### src/rtl/mem_wb_stage.sv
// rtl/mem_wb_stage.sv - MEM->WB stage: load wait, align/extend, registered write-back candidates
module mem_wb_stage #(
  parameter int XLEN    = 32,
  parameter int REGW    = 5,
  parameter int TIMEOUT = 15
) (
  input  logic            clk,
  input  logic            rst,
  input  logic            in_valid,
  output logic            in_ready,
  input  logic [XLEN-1:0] in_alu_result,
  input  logic [XLEN-1:0] in_pc_plus4,
  input  logic [REGW-1:0] in_rd,
  input  logic            in_regwrite,
  input  logic [1:0]      in_wb_sel,
  input  logic            in_is_load,
  input  logic [2:0]      in_funct3,
  input  logic            flush,
  input  logic            dmem_rvalid,
  input  logic [XLEN-1:0] dmem_rdata,
  output logic            wb_valid,
  output logic            wb_regwrite,
  output logic [REGW-1:0] wb_rd,
  output logic [1:0]      wb_sel,
  output logic [XLEN-1:0] wb_alu_result,
  output logic [XLEN-1:0] wb_load_data,
  output logic [XLEN-1:0] wb_pc_plus4,
  output logic            wb_exc,
  output logic [1:0]      wb_exc_code
);
  localparam int CW = $clog2(TIMEOUT + 1);

  typedef enum logic {IDLE, WAIT_LOAD} state_t;
  state_t state, state_nxt;

  logic [XLEN-1:0] cap_alu, cap_pc;
  logic [REGW-1:0] cap_rd;
  logic            cap_rw, cap_dead;
  logic [1:0]      cap_sel;
  logic [2:0]      cap_f3;
  logic [CW-1:0]   cnt;

  logic            accept, illegal, misaligned, capture, fire, fire_exc;
  logic [1:0]      fire_code;
  logic [XLEN-1:0] fire_ldata, load_ext, byte_lane, half_lane;
  logic            src_wait;

  assign accept   = in_valid & in_ready;
  assign src_wait = (state == WAIT_LOAD);

  always_comb begin
    illegal = 1'b1;
    case (in_funct3)
      3'b000, 3'b001, 3'b010, 3'b100, 3'b101: illegal = 1'b0;
      default:                                illegal = 1'b1;
    endcase
    misaligned = ((in_funct3[1:0] == 2'b01) & in_alu_result[0]) |
                 ((in_funct3 == 3'b010) & (in_alu_result[1:0] != 2'b00));
  end

  // Response is a full aligned word; pick the addressed lane before extending.
  always_comb begin
    byte_lane = dmem_rdata >> {cap_alu[1:0], 3'b000};
    half_lane = dmem_rdata >> {cap_alu[1], 4'b0000};
    case (cap_f3)
      3'b000:  load_ext = {{(XLEN-8){byte_lane[7]}}, byte_lane[7:0]};
      3'b001:  load_ext = {{(XLEN-16){half_lane[15]}}, half_lane[15:0]};
      3'b100:  load_ext = {{(XLEN-8){1'b0}}, byte_lane[7:0]};
      3'b101:  load_ext = {{(XLEN-16){1'b0}}, half_lane[15:0]};
      default: load_ext = dmem_rdata;
    endcase
  end

  always_ff @(posedge clk or posedge rst) begin
    if (rst) state <= IDLE;
    else     state <= state_nxt;
  end

  always_comb begin
    state_nxt  = state;
    in_ready   = 1'b0;
    capture    = 1'b0;
    fire       = 1'b0;
    fire_exc   = 1'b0;
    fire_code  = 2'b00;
    fire_ldata = '0;
    case (state)
      IDLE: begin
        in_ready = 1'b1;
        if (accept) begin
          if (in_is_load && !illegal && !misaligned) begin
            capture   = 1'b1;
            state_nxt = WAIT_LOAD;
          end else begin
            fire      = ~flush;
            fire_exc  = in_is_load;
            if (in_is_load) fire_code = illegal ? 2'b10 : 2'b01;
          end
        end
      end
      WAIT_LOAD: begin
        if (dmem_rvalid) begin
          fire       = ~cap_dead & ~flush;
          fire_ldata = load_ext;
          state_nxt  = IDLE;
        end else if (cnt == CW'(TIMEOUT - 1)) begin
          fire      = ~cap_dead & ~flush;
          fire_exc  = 1'b1;
          fire_code = 2'b11;
          state_nxt = IDLE;
        end
      end
      default: state_nxt = IDLE;
    endcase
  end

  always_ff @(posedge clk or posedge rst) begin
    if (rst) begin
      cap_alu       <= '0;
      cap_pc        <= '0;
      cap_rd        <= '0;
      cap_rw        <= 1'b0;
      cap_sel       <= 2'b00;
      cap_f3        <= 3'b000;
      cap_dead      <= 1'b0;
      cnt           <= '0;
      wb_valid      <= 1'b0;
      wb_regwrite   <= 1'b0;
      wb_rd         <= '0;
      wb_sel        <= 2'b00;
      wb_alu_result <= '0;
      wb_load_data  <= '0;
      wb_pc_plus4   <= '0;
      wb_exc        <= 1'b0;
      wb_exc_code   <= 2'b00;
    end else begin
      cnt <= (src_wait && !dmem_rvalid) ? cnt + CW'(1) : '0;
      if (capture) begin
        cap_alu  <= in_alu_result;
        cap_pc   <= in_pc_plus4;
        cap_rd   <= in_rd;
        cap_rw   <= in_regwrite;
        cap_sel  <= in_wb_sel;
        cap_f3   <= in_funct3;
        cap_dead <= flush;
      end else if (src_wait && flush) begin
        cap_dead <= 1'b1;
      end
      wb_valid    <= fire;
      wb_regwrite <= fire & ~fire_exc & (src_wait ? cap_rw : in_regwrite);
      wb_exc      <= fire & fire_exc;
      // Candidates hold their last values across idle cycles and squashed ops.
      if (fire) begin
        wb_rd         <= src_wait ? cap_rd  : in_rd;
        wb_sel        <= src_wait ? cap_sel : in_wb_sel;
        wb_alu_result <= src_wait ? cap_alu : in_alu_result;
        wb_pc_plus4   <= src_wait ? cap_pc  : in_pc_plus4;
        wb_load_data  <= fire_ldata;
        wb_exc_code   <= fire_code;
      end
    end
  end
endmodule
### config.mk
export PLATFORM = asap7
export DESIGN_NAME = mem_wb_stage
export DESIGN_NICKNAME = d
export VERILOG_FILES = /design/src/rtl/mem_wb_stage.sv
export SDC_FILE = /design/constraint.sdc
export NUM_CORES = 1
export LEC_CHECK = 0
export ABC_AREA = 1
export BUFFER_PORTS_ARGS = -buffer_cell BUFx2_ASAP7_75t_R
export CORE_UTILIZATION = 58
export CORNER = WC
export CTS_CLUSTER_SIZE = 16
export DETAILED_ROUTE_END_ITERATION = 6
export PLACE_DENSITY_LB_ADDON = 0.3
export SETUP_SLACK_MARGIN = 30.0
export SLEW_MARGIN = 5
export SYNTH_ARGS = -nofsm -noshare
export SYNTH_HDL_FRONTEND = slang
export SYNTH_SLANG_ARGS = --single-unit
### constraint.sdc
# times in ps, capacitances in fF
create_clock -name clk -period 1510 [get_ports clk]
set_clock_uncertainty 10 [all_clocks]
set_input_delay 75.5 -clock clk [delete_from_list [all_inputs] [get_ports clk]]
set_output_delay 75.5 -clock clk [all_outputs]
set_load 1 [all_outputs]
### asap7_excerpts/config.mk
# From asap7/config.mk (excerpt)
# The design's config.mk overrides what is set with ?=.
export DONT_USE_CELLS          = *x1p*_ASAP7* *xp*_ASAP7*
export DONT_USE_CELLS          += SDF* ICG*
export IO_PLACER_H             ?= M4
export IO_PLACER_V             ?= M5
export MIN_ROUTING_LAYER       ?= M2
export MIN_CLK_ROUTING_LAYER   ?= M4
export MAX_ROUTING_LAYER       ?= M7
### asap7_excerpts/tech.lef
# From asap7/lef/asap7_tech_1x_201209.lef (excerpt)
LAYER M1
  TYPE ROUTING ;
  DIRECTION VERTICAL ;
  PITCH 0.036 ;
  WIDTH 0.018 ;
END M1
LAYER M2
  TYPE ROUTING ;
  DIRECTION HORIZONTAL ;
  WIDTH 0.018 ;
  PITCH 0.045 0.036 ;
END M2
LAYER M3
  TYPE ROUTING ;
  DIRECTION VERTICAL ;
  PITCH 0.036 ;
  WIDTH 0.018 ;
END M3
LAYER M4
  TYPE ROUTING ;
  DIRECTION HORIZONTAL ;
  PITCH 0.048 ;
  WIDTH 0.024 ;
END M4
LAYER M5
  TYPE ROUTING ;
  DIRECTION VERTICAL ;
  PITCH 0.048 ;
  WIDTH 0.024 ;
END M5
LAYER M6
  TYPE ROUTING ;
  DIRECTION HORIZONTAL ;
  PITCH 0.064 ;
  WIDTH 0.032 ;
END M6
LAYER M7
  TYPE ROUTING ;
  DIRECTION VERTICAL ;
  PITCH 0.064 ;
  WIDTH 0.032 ;
  TYPE ROUTING ;
  DIRECTION VERTICAL ;
END M7
# From asap7/lef/asap7sc7p5t_28_R_1x_220121a.lef (excerpt)
SITE asap7sc7p5t
  CLASS CORE ;
  SIZE 0.054 BY 0.270 ;
END asap7sc7p5t
### asap7_excerpts/setRC.tcl
# From asap7/setRC.tcl (excerpt)
# kohm/um and fF/um, for estimates until the routed wires are extracted.
set_layer_rc -layer M2 -resistance 4.62311E-02 -capacitance 1.84542E-01
set_layer_rc -layer M3 -resistance 3.63251E-02 -capacitance 1.53955E-01
set_layer_rc -layer M4 -resistance 2.03083E-02 -capacitance 1.89434E-01
set_layer_rc -layer M5 -resistance 1.93005E-02 -capacitance 1.71593E-01
set_layer_rc -layer M6 -resistance 1.18619E-02 -capacitance 1.76146E-01
set_layer_rc -layer M7 -resistance 1.25311E-02 -capacitance 1.47030E-01
set_wire_rc -signal -resistance 3.23151E-02 -capacitance 1.73323E-01
set_wire_rc -clock -resistance 5.13971E-02 -capacitance 1.44549E-01
### asap7_excerpts/cells.lib
/* Parts of the Liberty data used for synthesis and timing (excerpt, values as in the source).
   Cells: for some kinds of gate, the type with the most total area after synthesis of the first
   run. Some cells of the worst setup path after synthesis of the first run are included. Delay
   tables are given for some arcs of that path, cut to the rows and columns near its slews and
   loads. Where several tables fit an arc's edges, the slowest sets its delay; tables that set no
   delay on this path are left out. Further tables are examples, with their first few index points
   only. Units and nominal conditions, the same in each file, are given once. Other cells,
   attributes and tables are omitted. */
/* asap7/lib/NLDM/asap7sc7p5t_AO_RVT_SS_nldm_211120.lib.gz */
library (asap7sc7p5t_AO_RVT_SS_nldm_211120) {
  delay_model : table_lookup;
  capacitive_load_unit (1,ff);
  leakage_power_unit : "1pW";
  time_unit : "1ps";
  voltage_unit : "1V";
  input_threshold_pct_fall : 50;
  input_threshold_pct_rise : 50;
  nom_temperature : 100;
  nom_voltage : 0.63;
  output_threshold_pct_fall : 50;
  output_threshold_pct_rise : 50;
  slew_lower_threshold_pct_fall : 10;
  slew_lower_threshold_pct_rise : 10;
  slew_upper_threshold_pct_fall : 90;
  slew_upper_threshold_pct_rise : 90;
  operating_conditions (PVT_0P63V_100C) {
    process : 1;
    temperature : 100;
    voltage : 0.63;
  }
  cell (AO21x1_ASAP7_75t_R) {
    area : 0.08748;
    leakage_power () {
      value : 1595.57;
    }
    pin (Y) {
      direction : output;
      function : "(A1 * A2) + (B)";
    }
    pin (A1) {
      direction : input;
      capacitance : 0.514506;
      rise_capacitance : 0.514506;
      fall_capacitance : 0.50706;
    }
    pin (A2) {
      direction : input;
      capacitance : 0.528252;
      rise_capacitance : 0.528014;
      fall_capacitance : 0.528252;
    }
    pin (B) {
      direction : input;
      capacitance : 0.529141;
      rise_capacitance : 0.525341;
      fall_capacitance : 0.529141;
    }
  }
}
/* asap7/lib/NLDM/asap7sc7p5t_INVBUF_RVT_SS_nldm_220122.lib.gz */
library (asap7sc7p5t_INVBUF_RVT_SS_nldm_211120) {
  lu_table_template (delay_template_7x7_x1) {
    variable_1 : input_net_transition;
    variable_2 : total_output_net_capacitance;
  }
  cell (BUFx6f_ASAP7_75t_R) {
    area : 0.1458;
    pin (Y) {
      direction : output;
      function : "A";
      timing () {
        related_pin : "A";
        timing_sense : positive_unate;
        timing_type : combinational;
        cell_fall (delay_template_7x7_x1) {
          index_1 ("10, 20, 40, 80");
          index_2 ("2.88, 5.76, 11.52");
          values ( \
            "25.3251, 28.6431, 34.2268", \
            "28.8082, 32.1925, 37.8381", \
            "35.6888, 39.0962, 44.7122", \
            "45.8207, 49.4843, 55.4354" \
          );
        }
      }
    }
    pin (A) {
      direction : input;
      capacitance : 1.11924;
      rise_capacitance : 1.11924;
      fall_capacitance : 1.11802;
    }
  }
  cell (INVx2_ASAP7_75t_R) {
    area : 0.05832;
    pin (Y) {
      direction : output;
      function : "!A";
      timing () {
        related_pin : "A";
        timing_sense : negative_unate;
        timing_type : combinational;
        cell_rise (delay_template_7x7_x1) {
          index_1 ("10, 20, 40");
          index_2 ("1.44, 2.88");
          values ( \
            "10.9434, 15.7006", \
            "14.43, 19.3887", \
            "19.1038, 26.0429" \
          );
        }
      }
    }
    pin (A) {
      direction : input;
      capacitance : 1.10936;
      rise_capacitance : 1.10936;
      fall_capacitance : 1.10765;
    }
  }
}
/* asap7/lib/NLDM/asap7sc7p5t_OA_RVT_SS_nldm_211120.lib.gz */
library (asap7sc7p5t_OA_RVT_SS_nldm_211120) {
  lu_table_template (delay_template_7x7_x1) {
    variable_1 : input_net_transition;
    variable_2 : total_output_net_capacitance;
  }
  power_lut_template (power_template_7x7_x1) {
    variable_1 : input_transition_time;
    variable_2 : total_output_net_capacitance;
  }
  cell (OAI21x1_ASAP7_75t_R) {
    area : 0.11664;
    leakage_power () {
      value : 1909.21;
    }
    pin (Y) {
      direction : output;
      function : "(!A1 * !A2) + (!B)";
      timing () {
        related_pin : "B";
        timing_sense : negative_unate;
        timing_type : combinational;
        when : "(!A1 * A2)";
        cell_rise (delay_template_7x7_x1) {
          index_1 ("20, 40");
          index_2 ("0.72, 1.44, 2.88");
          values ( \
            "13.127, 16.0985, 20.9088", \
            "17.3281, 21.4782, 27.9025" \
          );
        }
      }
      internal_power () {
        related_pin : "B";
        when : "(!A1 * A2)";
        rise_power (power_template_7x7_x1) {
          index_1 ("5, 10");
          index_2 ("0.72, 1.44, 2.88");
          values ( \
            "0.260313, 0.26357, 0.266428", \
            "0.255686, 0.258936, 0.263544" \
          );
        }
      }
    }
    pin (A1) {
      direction : input;
      capacitance : 1.02824;
      rise_capacitance : 1.02824;
      fall_capacitance : 1.01848;
    }
    pin (A2) {
      direction : input;
      capacitance : 0.874367;
      rise_capacitance : 0.874367;
      fall_capacitance : 0.872499;
    }
    pin (B) {
      direction : input;
      capacitance : 1.16756;
      rise_capacitance : 1.16664;
      fall_capacitance : 1.16756;
    }
  }
}
/* asap7/lib/NLDM/asap7sc7p5t_SEQ_RVT_SS_nldm_220123.lib */
library (asap7sc7p5t_SEQ_RVT_SS_nldm_220123) {
  power_lut_template (passive_power_template_7x1) {
    variable_1 : input_transition_time;
  }
  cell (DFFASRHQNx1_ASAP7_75t_R) {
    area : 0.37908;
    leakage_power () {
      value : 4004.39;
    }
    pin (QN) {
      direction : output;
      function : "IQN";
    }
    pin (CLK) {
      direction : input;
      capacitance : 0.433982;
      rise_capacitance : 0.433982;
      fall_capacitance : 0.433396;
      internal_power () {
        when : "(!D * !RESETN * !SETN * !QN)";
        rise_power (passive_power_template_7x1) {
          index_1 ("5, 10");
          values ( \
            "0.212268, 0.210696" \
          );
        }
      }
    }
    pin (D) {
      direction : input;
      capacitance : 0.527811;
      rise_capacitance : 0.527811;
      fall_capacitance : 0.521693;
    }
    pin (RESETN) {
      direction : input;
      capacitance : 0.704025;
      rise_capacitance : 0.704025;
      fall_capacitance : 0.701066;
    }
    pin (SETN) {
      direction : input;
      capacitance : 1.02641;
      rise_capacitance : 1.02641;
      fall_capacitance : 1.0259;
    }
    ff (IQN,IQNN) {
      clear : "!SETN";
      clocked_on : "CLK";
      next_state : "!D";
      preset : "!RESETN";
    }
  }
}
/* asap7/lib/NLDM/asap7sc7p5t_SIMPLE_RVT_SS_nldm_211120.lib.gz */
library (asap7sc7p5t_SIMPLE_RVT_SS_nldm_211120) {
  lu_table_template (delay_template_7x7_x1) {
    variable_1 : input_net_transition;
    variable_2 : total_output_net_capacitance;
  }
  cell (AND3x1_ASAP7_75t_R) {
    area : 0.08748;
    pin (Y) {
      direction : output;
      function : "(A * B * C)";
      timing () {
        related_pin : "A";
        timing_sense : positive_unate;
        timing_type : combinational;
        cell_rise (delay_template_7x7_x1) {
          index_1 ("5, 10");
          index_2 ("0.72, 1.44, 2.88");
          values ( \
            "32.363, 38.2503, 48.4639", \
            "33.5846, 39.4372, 49.68" \
          );
        }
      }
    }
    pin (A) {
      direction : input;
      capacitance : 0.548668;
      rise_capacitance : 0.547046;
      fall_capacitance : 0.548668;
    }
    pin (B) {
      direction : input;
      capacitance : 0.511133;
      rise_capacitance : 0.511133;
      fall_capacitance : 0.501984;
    }
    pin (C) {
      direction : input;
      capacitance : 0.510343;
      rise_capacitance : 0.510343;
      fall_capacitance : 0.499426;
    }
  }
  cell (NAND2x1_ASAP7_75t_R) {
    area : 0.08748;
    leakage_power () {
      value : 1019.9;
    }
    pin (Y) {
      direction : output;
      function : "(!A) + (!B)";
    }
    pin (A) {
      direction : input;
      capacitance : 0.924899;
      rise_capacitance : 0.924899;
      fall_capacitance : 0.89242;
    }
    pin (B) {
      direction : input;
      capacitance : 0.924444;
      rise_capacitance : 0.924352;
      fall_capacitance : 0.924444;
    }
  }
  cell (NAND2x2_ASAP7_75t_R) {
    area : 0.1458;
    pin (Y) {
      direction : output;
      function : "(!A) + (!B)";
      timing () {
        related_pin : "A";
        timing_sense : negative_unate;
        timing_type : combinational;
        cell_rise (delay_template_7x7_x1) {
          index_1 ("10, 20");
          index_2 ("2.88, 5.76");
          values ( \
            "21.4107, 30.8339", \
            "24.9434, 34.3372" \
          );
        }
      }
    }
    pin (A) {
      direction : input;
      capacitance : 1.79122;
      rise_capacitance : 1.79122;
      fall_capacitance : 1.73033;
    }
    pin (B) {
      direction : input;
      capacitance : 1.91095;
      rise_capacitance : 1.91095;
      fall_capacitance : 1.90864;
    }
  }
  cell (NOR2x1_ASAP7_75t_R) {
    area : 0.08748;
    leakage_power () {
      value : 1352.53;
    }
    pin (Y) {
      direction : output;
      function : "(!A * !B)";
    }
    pin (A) {
      direction : input;
      capacitance : 0.940205;
      rise_capacitance : 0.913092;
      fall_capacitance : 0.940205;
    }
    pin (B) {
      direction : input;
      capacitance : 0.955654;
      rise_capacitance : 0.955654;
      fall_capacitance : 0.953931;
    }
  }
}
The excerpt's cells in the synthesized netlist of the first run
{"cell": "DFFASRHQNx1", "n": 189, "area_um2": 71.646}
{"cell": "OAI21x1", "n": 138, "area_um2": 16.096}
{"cell": "NAND2x1", "n": 168, "area_um2": 14.697}
{"cell": "NOR2x1", "n": 126, "area_um2": 11.022}
{"cell": "AO21x1", "n": 78, "area_um2": 6.823}
{"cell": "BUFx6f", "n": 11, "area_um2": 1.604}
{"cell": "AND3x1", "n": 5, "area_um2": 0.437}
{"cell": "NAND2x2", "n": 2, "area_um2": 0.292}
{"cell": "INVx2", "n": 3, "area_um2": 0.175}
{"cell": "other types (15)", "n": 378, "area_um2": 31.624}
{"cell": "total", "n": 1098, "area_um2": 154.417}

Slew, load and delay along the worst setup path after synthesis of the first run
No wires, ideal clock.
{"block": "synth_launch", "kind": "register to register", "launch_clock_arrival_ps": 0.0}
{"cell": "DFFASRHQNx1", "arc": "CLK->QN", "edge_in_out": "rise->fall", "in_slew_ps": 0.0, "load_cap_fF": 2.12, "arc_delay_ps": 94.5}
{"cell": "BUFx6f", "arc": "A->Y", "edge_in_out": "fall->fall", "in_slew_ps": 52.0, "load_cap_fF": 5.45, "arc_delay_ps": 41.8}
{"cell": "INVx2", "arc": "A->Y", "edge_in_out": "fall->rise", "in_slew_ps": 17.8, "load_cap_fF": 0.55, "arc_delay_ps": 10.6}
{"cell": "AND3x1", "arc": "A->Y", "edge_in_out": "rise->rise", "in_slew_ps": 9.6, "load_cap_fF": 1.17, "arc_delay_ps": 37.1}
{"cell": "OAI21x1", "arc": "B->Y", "edge_in_out": "rise->fall", "in_slew_ps": 26.4, "load_cap_fF": 1.12, "arc_delay_ps": 19.9}
{"cell": "BUFx6f", "arc": "A->Y", "edge_in_out": "fall->fall", "in_slew_ps": 22.8, "load_cap_fF": 7.21, "arc_delay_ps": 34.6}
{"cell": "NAND2x2", "arc": "A->Y", "edge_in_out": "fall->rise", "in_slew_ps": 19.5, "load_cap_fF": 4.31, "arc_delay_ps": 29.4}
{"cell": "BUFx2", "arc": "A->Y", "edge_in_out": "rise->rise", "in_slew_ps": 41.6, "load_cap_fF": 9.24, "arc_delay_ps": 63.3}
{"cell": "NAND2x1", "arc": "B->Y", "edge_in_out": "rise->fall", "in_slew_ps": 70.8, "load_cap_fF": 1.17, "arc_delay_ps": 25.5}
{"cell": "OAI21x1", "arc": "B->Y", "edge_in_out": "fall->rise", "in_slew_ps": 29.1, "load_cap_fF": 0.53, "arc_delay_ps": 14.1}
{"block": "synth_capture", "arrival_time_ps": 370.9, "required_ps": 1461.5, "path_slack_ps": 1090.6}

==> run summary, run 1 <==
Outcome = finished, final reports clean
Lkg Pwr = 1880 nW
Syn Inst Count = 1098
Clock Sinks = 189
PortBufs = 221
Asr flop ratio synth = 100%
HPWL Detailed = 2.10 mm
Die area = 335 um^2
Actual transition at the worst max-transition pin = 274 ps
Die height = 18.3 um
Worst Path Required = 1592 ps
Vias in the first global route = 10677
Pwr Total = 366 uW
R2R Path End = cap_rd[4]
Final Hold Viols = 0
Total Wirelength = 3.13 mm
Total core area = 263 um^2
Yosys cell types = 24
Hold WC Path Type = in2reg
Crit path time final = 802 ps
Maximum VDD drop = 0.000959 V
Slowest CP cell = BUFx2
Synthesized area per cell = 0.141 um^2
Post-route clock period utilization = 53.1%
Gpl congestion = 0.566
Clock Path Buffers = 2
Slew Viols, Final = 0
Reg2Reg Depth = 6
Synth Flop Type = DFFASRHQNx1
Hold_sp = dmem_rdata[2]
TritonRoute pass-1 iters = 4
First-pass GRT wire length = 5.07 mm
R2R Setup Slk = 708 ps
Clk root buf = BUFx4
Antenna cell count = 0
# IOs = 222
Row count = 60
Area Overhead vs Synth = 26.2%
Number of buffers and inverters on the critical path = 3
NumNets Final = 1742
Synth Register Bits = 189
Max stage delay on crit path = 171 ps
Vias per cell = 6.43
Crit path max-delay family = buffers and inverters
H-tree Lvls = 4
F_max = 1250 MHz
Number of CTS-inserted buffers = 17
Post-Route Setup TNS = 0 ps
Routed len/inst = 1.78 um
Max Cap Viol = 0
Die Wd = 18.3 um
RSZ-0062 raised after global routing = false
Initial Util = 58.6%
GRT Total Usage = 11.3%
Post-synth top area share = 46.4%
Sequential area share after synthesis = 46.4%
CTS tree = done
Critical Path Source Type = flip-flop
Critical path class = reg2reg
Crit path cell chain = BUFx5, AND2x2, NAND2x2, BUFx6f, BUFx2, OA21x2
Worst hold endpoint = wb_load_data[2]
Hold depth = 5
Share of cells above drive strength 1 = 32.8%
Headroom to the max-slew limit = 14.3%
Vias = 11322
Clk slew on worst S/H paths = 28 ps
Largest net degree at the start of global routing = 90
Area contributors post-synth = DFFASRHQNx1, OAI21x1, NAND2x1
Post-route DRC = 0
Initial DRC count = 218
Mapped Area = 154 um^2
Worst-skew pair later-pin latency = 126 ps
Final setup viols = 0
RR Startpoint = src_wait
Critical Path Fanout Max = 89
Yosys warnings = 1
Critical Path End Type = flip-flop
Pwr Density = 1880 nW/um^2
Global route overflow = 0
Crit path arrival time = 884 ps
Area leader, netlist = DFFASRHQNx1
Final ANT Viol Nets = 0
synthesized netlist by cell type, types with 13 or more instances:
| master | number |
|---|---|
| DFFASRHQNx1 | 189 |
| AND2x2 | 16 |
| NOR3x1 | 16 |
| AO21x1 | 78 |
| NOR2x1 | 126 |
| OAI21x1 | 138 |
| INVx1 | 146 |
| OA21x2 | 84 |
| BUFx2 | 45 |
| NAND3x1 | 35 |
| BUFx3 | 13 |
| NAND2x1 | 168 |
worst max path at each step:
| stage | from | to | slack (ps) | cells after the start |
|---|---|---|---|---|
| floorplan | rst | cap_alu[0] | 513 | 1 |
| global placement | src_wait | cap_pc[5] | 713 | 6 |
| detailed placement | src_wait | cap_pc[7] | 705 | 6 |
| CTS | src_wait | cap_rd[4] | 699 | 6 |
| global route | src_wait | cap_pc[7] | 675 | 6 |
| finish | src_wait | cap_rd[4] | 708 | 6 |
logic make-up after synthesis:
kind of cell           after synthesis  share of synthesized area (%)
AND/OR/NAND/NOR                    374                           23.8
AO/OA/AOI/OAI                      312                           21.3
other                                1                         0.0283
flip-flops                         189                           46.4
buffers and inverters              222                           8.49
registers in the layout, indices dropped and copies added (netlist names), 2 cells and up:
| register | cells |
|---|---|
| wb_pc_plus4 | 32 |
| cap_alu | 32 |
| cap_f3 | 3 |
| cap_rd | 5 |
| cap_sel | 2 |
| wb_load_data | 32 |
| wb_alu_result | 32 |
| wb_exc_code | 2 |
| wb_rd | 5 |
| cnt | 4 |
| cap_pc | 32 |
| wb_sel | 2 |
repair_timing:
action / 4_1_cts / 5_1_grt
gates resized for setup: 0 / 0
hold buffers: 144 / 16
hold endpoints to repair: 166 / 16
setup buffers: 0 / 0
routing by layer:
metal  vias up  track usage, %  routed length [um]
M1        4324               -                   -
M2        6139            26.1                1080
M3         714            22.9                1590
M4         145            3.09                 316
M5           0            3.67                 143
M6           0               0                   0
M7           -               0                   0
per-stage QoR:
stage          setup slack (ps)  utilization, %  hold slack [ps]  cell area (um^2)  instances
4_1_cts                     699            73.6            0.160               194       1745
3_3_place_gp                713            67.3             71.7               177       1570
2_1_floorplan               513               -             69.2               163       1286
3_5_place_dp                705            67.3             72.1               177       1570
6_report                    708            74.0             2.75               195       1761
5_1_grt                     675            74.0            0.506               195       1761
power by group:
| part | internal (mW) | total, mW | switching [mW] | leakage (nW) |
|---|---|---|---|---|
| Combinational | 0.0596 | 0.124 | 0.0634 | 1330 |
| Sequential | 0.132 | 0.152 | 0.0205 | 449 |
| Clock | 0.0420 | 0.0889 | 0.0468 | 97.0 |
cells in the final DEF, fill, tap and decap left out, types with 3 or more instances in the layout:
master        instances
INVx1               145
NOR2x1              126
BUFx10               16
BUFx5                 6
NOR3x1               16
DFFASRHQNx1         189
INVx2                 3
AOI21x1              12
CKINVDCx5p33          3
AND3x1                5
INVx4                 4
NAND3x1              35
OAI21x1             138
NOR2x2                3
TIEHIx1             189
AO21x1               78
BUFx2               387
AND2x2               16
OA21x2               84
INVx3                 3
NAND2x1             168
area by class of cell:
class	instances	area, um^2
Clock buffer	18	3.44
Clock inverter	13	2.46
Fill cell	1333	68.5
Inverter	151	6.75
Multi-Input combinational cell	686	69.6
Sequential cell	189	71.6
Tap cell	120	3.50
Tie cell	189	8.27
Timing Repair Buffer	395	29.2
tightest hold or removal path, stage by stage:
cell	delay [ps]
BUFx2	23
INVx1	13
NOR2x1	17
NOR2x1	19
OAI21x1	15
No activity file was read; power rests on OpenSTA's default activity.
==> inputs of run 2 (changes only) <==
--- a/config.mk
+++ b/config.mk
@@ -5,9 +5,9 @@
 export SDC_FILE = /design/constraint.sdc
 export NUM_CORES = 1
 export LEC_CHECK = 0
-export ABC_AREA = 1
+export ABC_AREA = 0
 export BUFFER_PORTS_ARGS = -buffer_cell BUFx2_ASAP7_75t_R
-export CORE_UTILIZATION = 58
+export CORE_UTILIZATION = 51
 export CORNER = WC
 export CTS_CLUSTER_SIZE = 16
 export DETAILED_ROUTE_END_ITERATION = 6
==> constraint.sdc (replaced) <==
# times in ps, capacitances in fF
create_clock -name clk -period 666 [get_ports clk]
set_clock_uncertainty 10 [all_clocks]
set_input_delay 33.3 -clock clk [delete_from_list [all_inputs] [get_ports clk]]
set_output_delay 33.3 -clock clk [all_outputs]
set_load 1 [all_outputs]
==> run 2 against run 1 <==
Cell count up 7.8%. Design area rose by 3.1%. Fmax rose by 33%. Clock power up 140%. Synthesized area shrank 6.7%. First-iteration DRC count grew 25%. Critical path type unchanged. Clock-buffer cell count rose by 4.
==> run summary, run 2 <==
CTS tree = done
Fillcell total = 1273
Gpl congestion = 0.541
Lkg Pwr = 2080 nW
Actual transition at the worst max-transition pin = 275 ps
Crit path arrival time = 686 ps
Mapped Area = 144 um^2
First-pass GRT wire length = 5.08 mm
Post-synth top area share = 49.7%
H-tree Lvls = 4
Fin worst setup slack = 65.0 ps
Die area = 354 um^2
Crit path time final = 601 ps
Total Wirelength = 3.31 mm
Vias per cell = 6.24
Critical Path End Type = flip-flop
Hold WC Path Type = in2async
Synth cell count leaders = DFFASRHQNx1, NOR2x1, INVx1, OA21x2, NAND2x1
TritonRoute pass-1 iters = 4
Yosys warnings = 1
Most common cell in the netlist = DFFASRHQNx1
Initial DRC count = 272
Most used cell, CP = BUFx2
Antenna cell count = 0
Hold_ws = 0.907 ps
Post-Place Setup Slack = 102 ps
Core Util, Final = 72.9%
Total core area = 276 um^2
Max stage delay on crit path = 148 ps
Crit path cell chain = AND3x1, NAND2x1, BUFx6f, BUFx5, NOR2x1, BUFx2, AOI21x1, BUFx2
Max Cap Viol = 0
Largest net degree at the start of global routing = 95
Final Hold Viols = 0
Critical Path Fanout Max = 33
Most frequent cells in the layout = BUFx2, DFFASRHQNx1, TIEHIx1, NOR2x1, INVx1
Post-route DRC = 0
Die height = 18.8 um
Number of buffers and inverters on the critical path = 4
Non-Filler Instances = 1898
GRT Total Usage = 11.0%
Post-cts gate resize count = 0
Slew Viols, Final = 0
NumNets Final = 1876
RSZ-0062 raised after global routing = false
Critical Path Source Type = flip-flop
Area contributors post-synth = DFFASRHQNx1, NOR2x1, OA21x2
Syn Inst Count = 1006
Row count = 61
Asr flop ratio synth = 100%
Worst-skew pair later-pin latency = 129 ps
PortBufs = 221
Die Wd = 18.8 um
R2R Setup Slk = 65 ps
Maximum VDD drop = 0.00201 V
Crit path max-delay family = buffers and inverters
Vias = 11836
Worst Path Required = 752 ps
Yosys cell types = 28
Post-Route Setup TNS = 0 ps
Area Overhead vs Synth = 39.5%
Fin area = 201 um^2
Share of cells above drive strength 1 = 46.1%
Critical path class = reg2reg
Post-route clock period utilization = 90.2%
Number of CTS-inserted buffers = 17
Clk root buf = BUFx4
Synthesized area per cell = 0.143 um^2
Vias in the first global route = 10900
# Post-CTS Setup Buffers = 0
Final ANT Viol Nets = 0
Outcome = finished, final reports clean
Routed len/inst = 1.74 um
F_max = 1660 MHz
Area leader, netlist = DFFASRHQNx1
Sequential area share after synthesis = 49.7%
Pwr Total = 854 uW
HPWL Detailed = 2.08 mm
Pwr Density = 4250 nW/um^2
Slowest CP cell = DFFASRHQNx1
Dpl cell area = 168 um^2
Initial Util = 52.3%
Synth Flop Type = DFFASRHQNx1
Clock Path Buffers = 2
Headroom to the max-slew limit = 14.2%
Final setup viols = 0
Clock Sinks = 189
Clk slew on worst S/H paths = 25 ps
# IOs = 222
Commonest non-fill, non-tap cell in the layout = BUFx2
Synth Register Bits = 189
Global route overflow = 0
Placed cells = 1491
## run 2: changes by cell type after synthesis, sizes merged, moves of 25 or more
cell / change
AO21: +33
OA21: +35
AOI21: +49
OAI21: -125
OAI22: +25
NAND3: -35
NAND2: -73
## run 2: routing by layer
| layer | share of wire, % | global-route usage, % | routed length, um | vias up |
|---|---|---|---|---|
| M1 | - | - | - | 4546 |
| M2 | 33 | 24.4 | 1110 | 6344 |
| M3 | 52 | 23.2 | 1710 | 818 |
| M4 | 12 | 3.75 | 385 | 128 |
| M5 | 3.3 | 2.58 | 110 | 0 |
| M6 | 0 | 0 | 0 | 0 |
| M7 | 0 | 0 | 0 | - |
## run 2: final cells by class
class | instances | area [um^2] | area share, %
inverters | 136 | 6.09 | 3.03
clock buffers | 22 | 4.33 | 2.16
repair buffers | 615 | 45.5 | 22.7
multi-input cells | 615 | 60.4 | 30.0
well taps | 122 | 3.56 | 1.77
tie cells | 189 | 8.27 | 4.11
clock inverters | 10 | 1.12 | 0.559
flip-flops and latches | 189 | 71.6 | 35.7
## run 2: cell families (layout without fill, tap and decap cells)
kind of cell	count (synthesis)	after routing	synth area share [%]
AO/OA/AOI/OAI	340	340	25.1
flip-flops	189	189	49.7
other	1	189	0.0304
XOR/XNOR	2	2	0.223
AND/OR/NAND/NOR	273	273	16.6
buffers and inverters	201	783	8.35
## run 2: worst register-to-register path, stage delays in order (launching register included)
cell and delay [ps]:
DFFASRHQNx1 148, AND3x1 74, NAND2x1 48, BUFx6f 65, BUFx5 97, NOR2x1 40, BUFx2 35, AOI21x1 19
BUFx2 33
## run 2: path summary, 6_finish.rpt
kind	startpoint	end	cells past startpoint
worst max-delay path	src_wait	cap_pc[22]	8
worst min-delay path	rst	wb_pc_plus4[10]	4
worst max register to register	src_wait	cap_pc[22]	8
worst min register to register	wb_exc_code[1]	wb_exc_code[1]	1
max in group asynchronous	rst	wb_load_data[14]	5
min in group clk	in_pc_plus4[11]	cap_pc[11]	6
## run 2: power by group
| part | total, mW | internal, mW | switching [mW] |
|---|---|---|---|
| Combinational | 0.290 | 0.161 | 0.128 |
| Sequential | 0.352 | 0.301 | 0.0509 |
| Clock | 0.211 | 0.112 | 0.0992 |
## run 2: what timing repair did
item / 4_1_cts / 5_1_grt
hold buffers: 305 / 70
endpoints found under the hold margin: 279 / 128
endpoints found under the setup margin: 0 / 0
==> inputs of run 3 (changes only) <==
--- a/config.mk
+++ b/config.mk
@@ -7,11 +7,12 @@
 export LEC_CHECK = 0
 export ABC_AREA = 0
 export BUFFER_PORTS_ARGS = -buffer_cell BUFx2_ASAP7_75t_R
-export CORE_UTILIZATION = 51
+export CORE_UTILIZATION = 45
 export CORNER = WC
 export CTS_CLUSTER_SIZE = 16
 export DETAILED_ROUTE_END_ITERATION = 6
 export PLACE_DENSITY_LB_ADDON = 0.3
+export RECOVER_POWER = 25
 export SETUP_SLACK_MARGIN = 30.0
 export SLEW_MARGIN = 5
 export SYNTH_ARGS = -nofsm -noshare
==> run 3 against run 2 <==
The flow now finishes with violations (max-slew violations). Non-clock buffer count rose by 4. First-iteration DRC count fell by 15%. Critical path depth fell by 1. Register-to-register slack improved by 9 ps. Wire length fell by 0.48%. Sequential share of layout area barely moved. Flip-flop and latch count did not move. Highest routed layer unchanged.
==> run summary, run 3 (same netlist as run 2, synthesis figures left out) <==
Hold_ws = 6.46 ps
GRT Total Usage = 9.86%
Crit path arrival time = 676 ps
Vias in the first global route = 10837
Post-Route Setup TNS = 0 ps
Total Wirelength = 3.30 mm
First-pass GRT wire length = 5.10 mm
M4 wire len = 376 um
Share of cells above drive strength 1 = 46.1%
Routed len/inst = 1.73 um
RSZ-0062 raised after global routing = false
H-tree Lvls = 4
Clk root buf = BUFx4
F_max = 1690 MHz
Fin worst setup slack = 73.7 ps
Slew Viols, Final = 181
Highest routed layer = M5
Die area = 396 um^2
Pwr Total = 846 uW
NumNets Final = 1880
Final setup viols = 0
Largest net degree at the start of global routing = 81
Clock Sinks = 189
Post-route DRC = 0
Post-cts gate resize count = 0
M2 Wirelength = 1.16 mm
# IOs = 222
Core Util, Final = 64.2%
TritonRoute pass-1 iters = 4
Outcome = complete, but fails checks
Die Wd = 19.9 um
Post-route clock period utilization = 88.9%
Total core area = 313 um^2
CTS hold repair buffers = 306
Hold WC Path Type = in2reg
Critical Path Source Type = flip-flop
Crit path time final = 592 ps
Initial DRC count = 230
Clk slew on worst S/H paths = 27 ps
Row count = 65
Dpl cell area = 168 um^2
Lkg Pwr = 2050 nW
Maximum VDD drop = 0.00162 V
Vias per cell = 6.19
Actual transition at the worst max-transition pin = 433 ps
Most frequent cells in the layout = BUFx2, DFFASRHQNx1, TIEHIx1, NOR2x1, INVx1
PortBufs = 221
# Post-CTS Setup Buffers = 0
Area Overhead vs Synth = 39.4%
Critical Path Fanout Max = 52
Hold_sp = dmem_rdata[20]
Vias = 11802
Final Hold Viols = 0
Worst Path Required = 750 ps
Non-Filler Instances = 1908
Final ANT Viol Nets = 0
Reg2Reg Depth = 7
Violated checks = max-slew violations
R2R Setup Slk = 74 ps
Commonest non-fill, non-tap cell in the layout = BUFx2
Number of CTS-inserted buffers = 17
Pwr Density = 4210 nW/um^2
M3 WL = 1.65 mm
Critical Path End Type = flip-flop
R2R Path End = cap_pc[22]
Worst-skew pair later-pin latency = 126 ps
Initial Util = 46.1%
Critical path class = reg2reg
Fin area = 201 um^2
Max Cap Viol = 0
Clock Path Buffers = 2
Gpl congestion = 0.562
Hold depth = 6
CTS tree = done
Post-Place Setup Slack = 122 ps
HPWL Detailed = 2.11 mm
Worst hold endpoint = wb_load_data[20]
RR Startpoint = src_wait
Antenna cell count = 0
Die height = 19.9 um
Headroom to the max-slew limit = -35.2%
Global route overflow = 0
Placed cells = 1496
run 3: cell types whose count changed in the layout (fill, tap and decap cells not counted), sizes merged:
cell	delta
BUF	+2
CKINVDC	+1
INV	-1
run 3: layer usage:
metal / GRT usage, % / vias up
M1: - / 4552
M2: 22.5 / 6358
M3: 20.2 / 775
M4: 3.17 / 117
M5: 2.38 / 0
M6: 0 / 0
M7: 0 / -
run 3: worst max-delay path: stages, from the launching register on:
cell	delay, ps
DFFASRHQNx1	148
AND3x1	72
NAND2x1	53
BUFx5	91
NOR2x1	44
BUFx2	41
AOI21x1	17
BUFx2	36
run 3: where the power goes:
part,switching (mW),leakage [nW],internal [mW]
combinational,0.127,1500,0.162
clock,0.100,96.9,0.103
sequential,0.0505,452,0.301
total,0.278,2050,0.566
run 3: worst max-delay path by stage:
stage,startpoint,endpoint,cells after the start
global placement,src_wait,wb_exc_code[1],6
floorplan,rst,cap_alu[0],1
global route,src_wait,cap_alu[3],7
finish,src_wait,cap_pc[22],7
detailed placement,src_wait,wb_exc_code[1],6
CTS,src_wait,cap_pc[22],7
run 3: area by class of cell:
type | instances | area (um^2)
fillers | 1558 | 112
flip-flops and latches | 189 | 71.6
multi-input cells | 615 | 60.4
repair buffers | 619 | 45.4
tie cells | 189 | 8.27
inverters | 136 | 6.02
clock buffers | 20 | 3.92
well taps | 130 | 3.79
clock inverters | 10 | 1.40
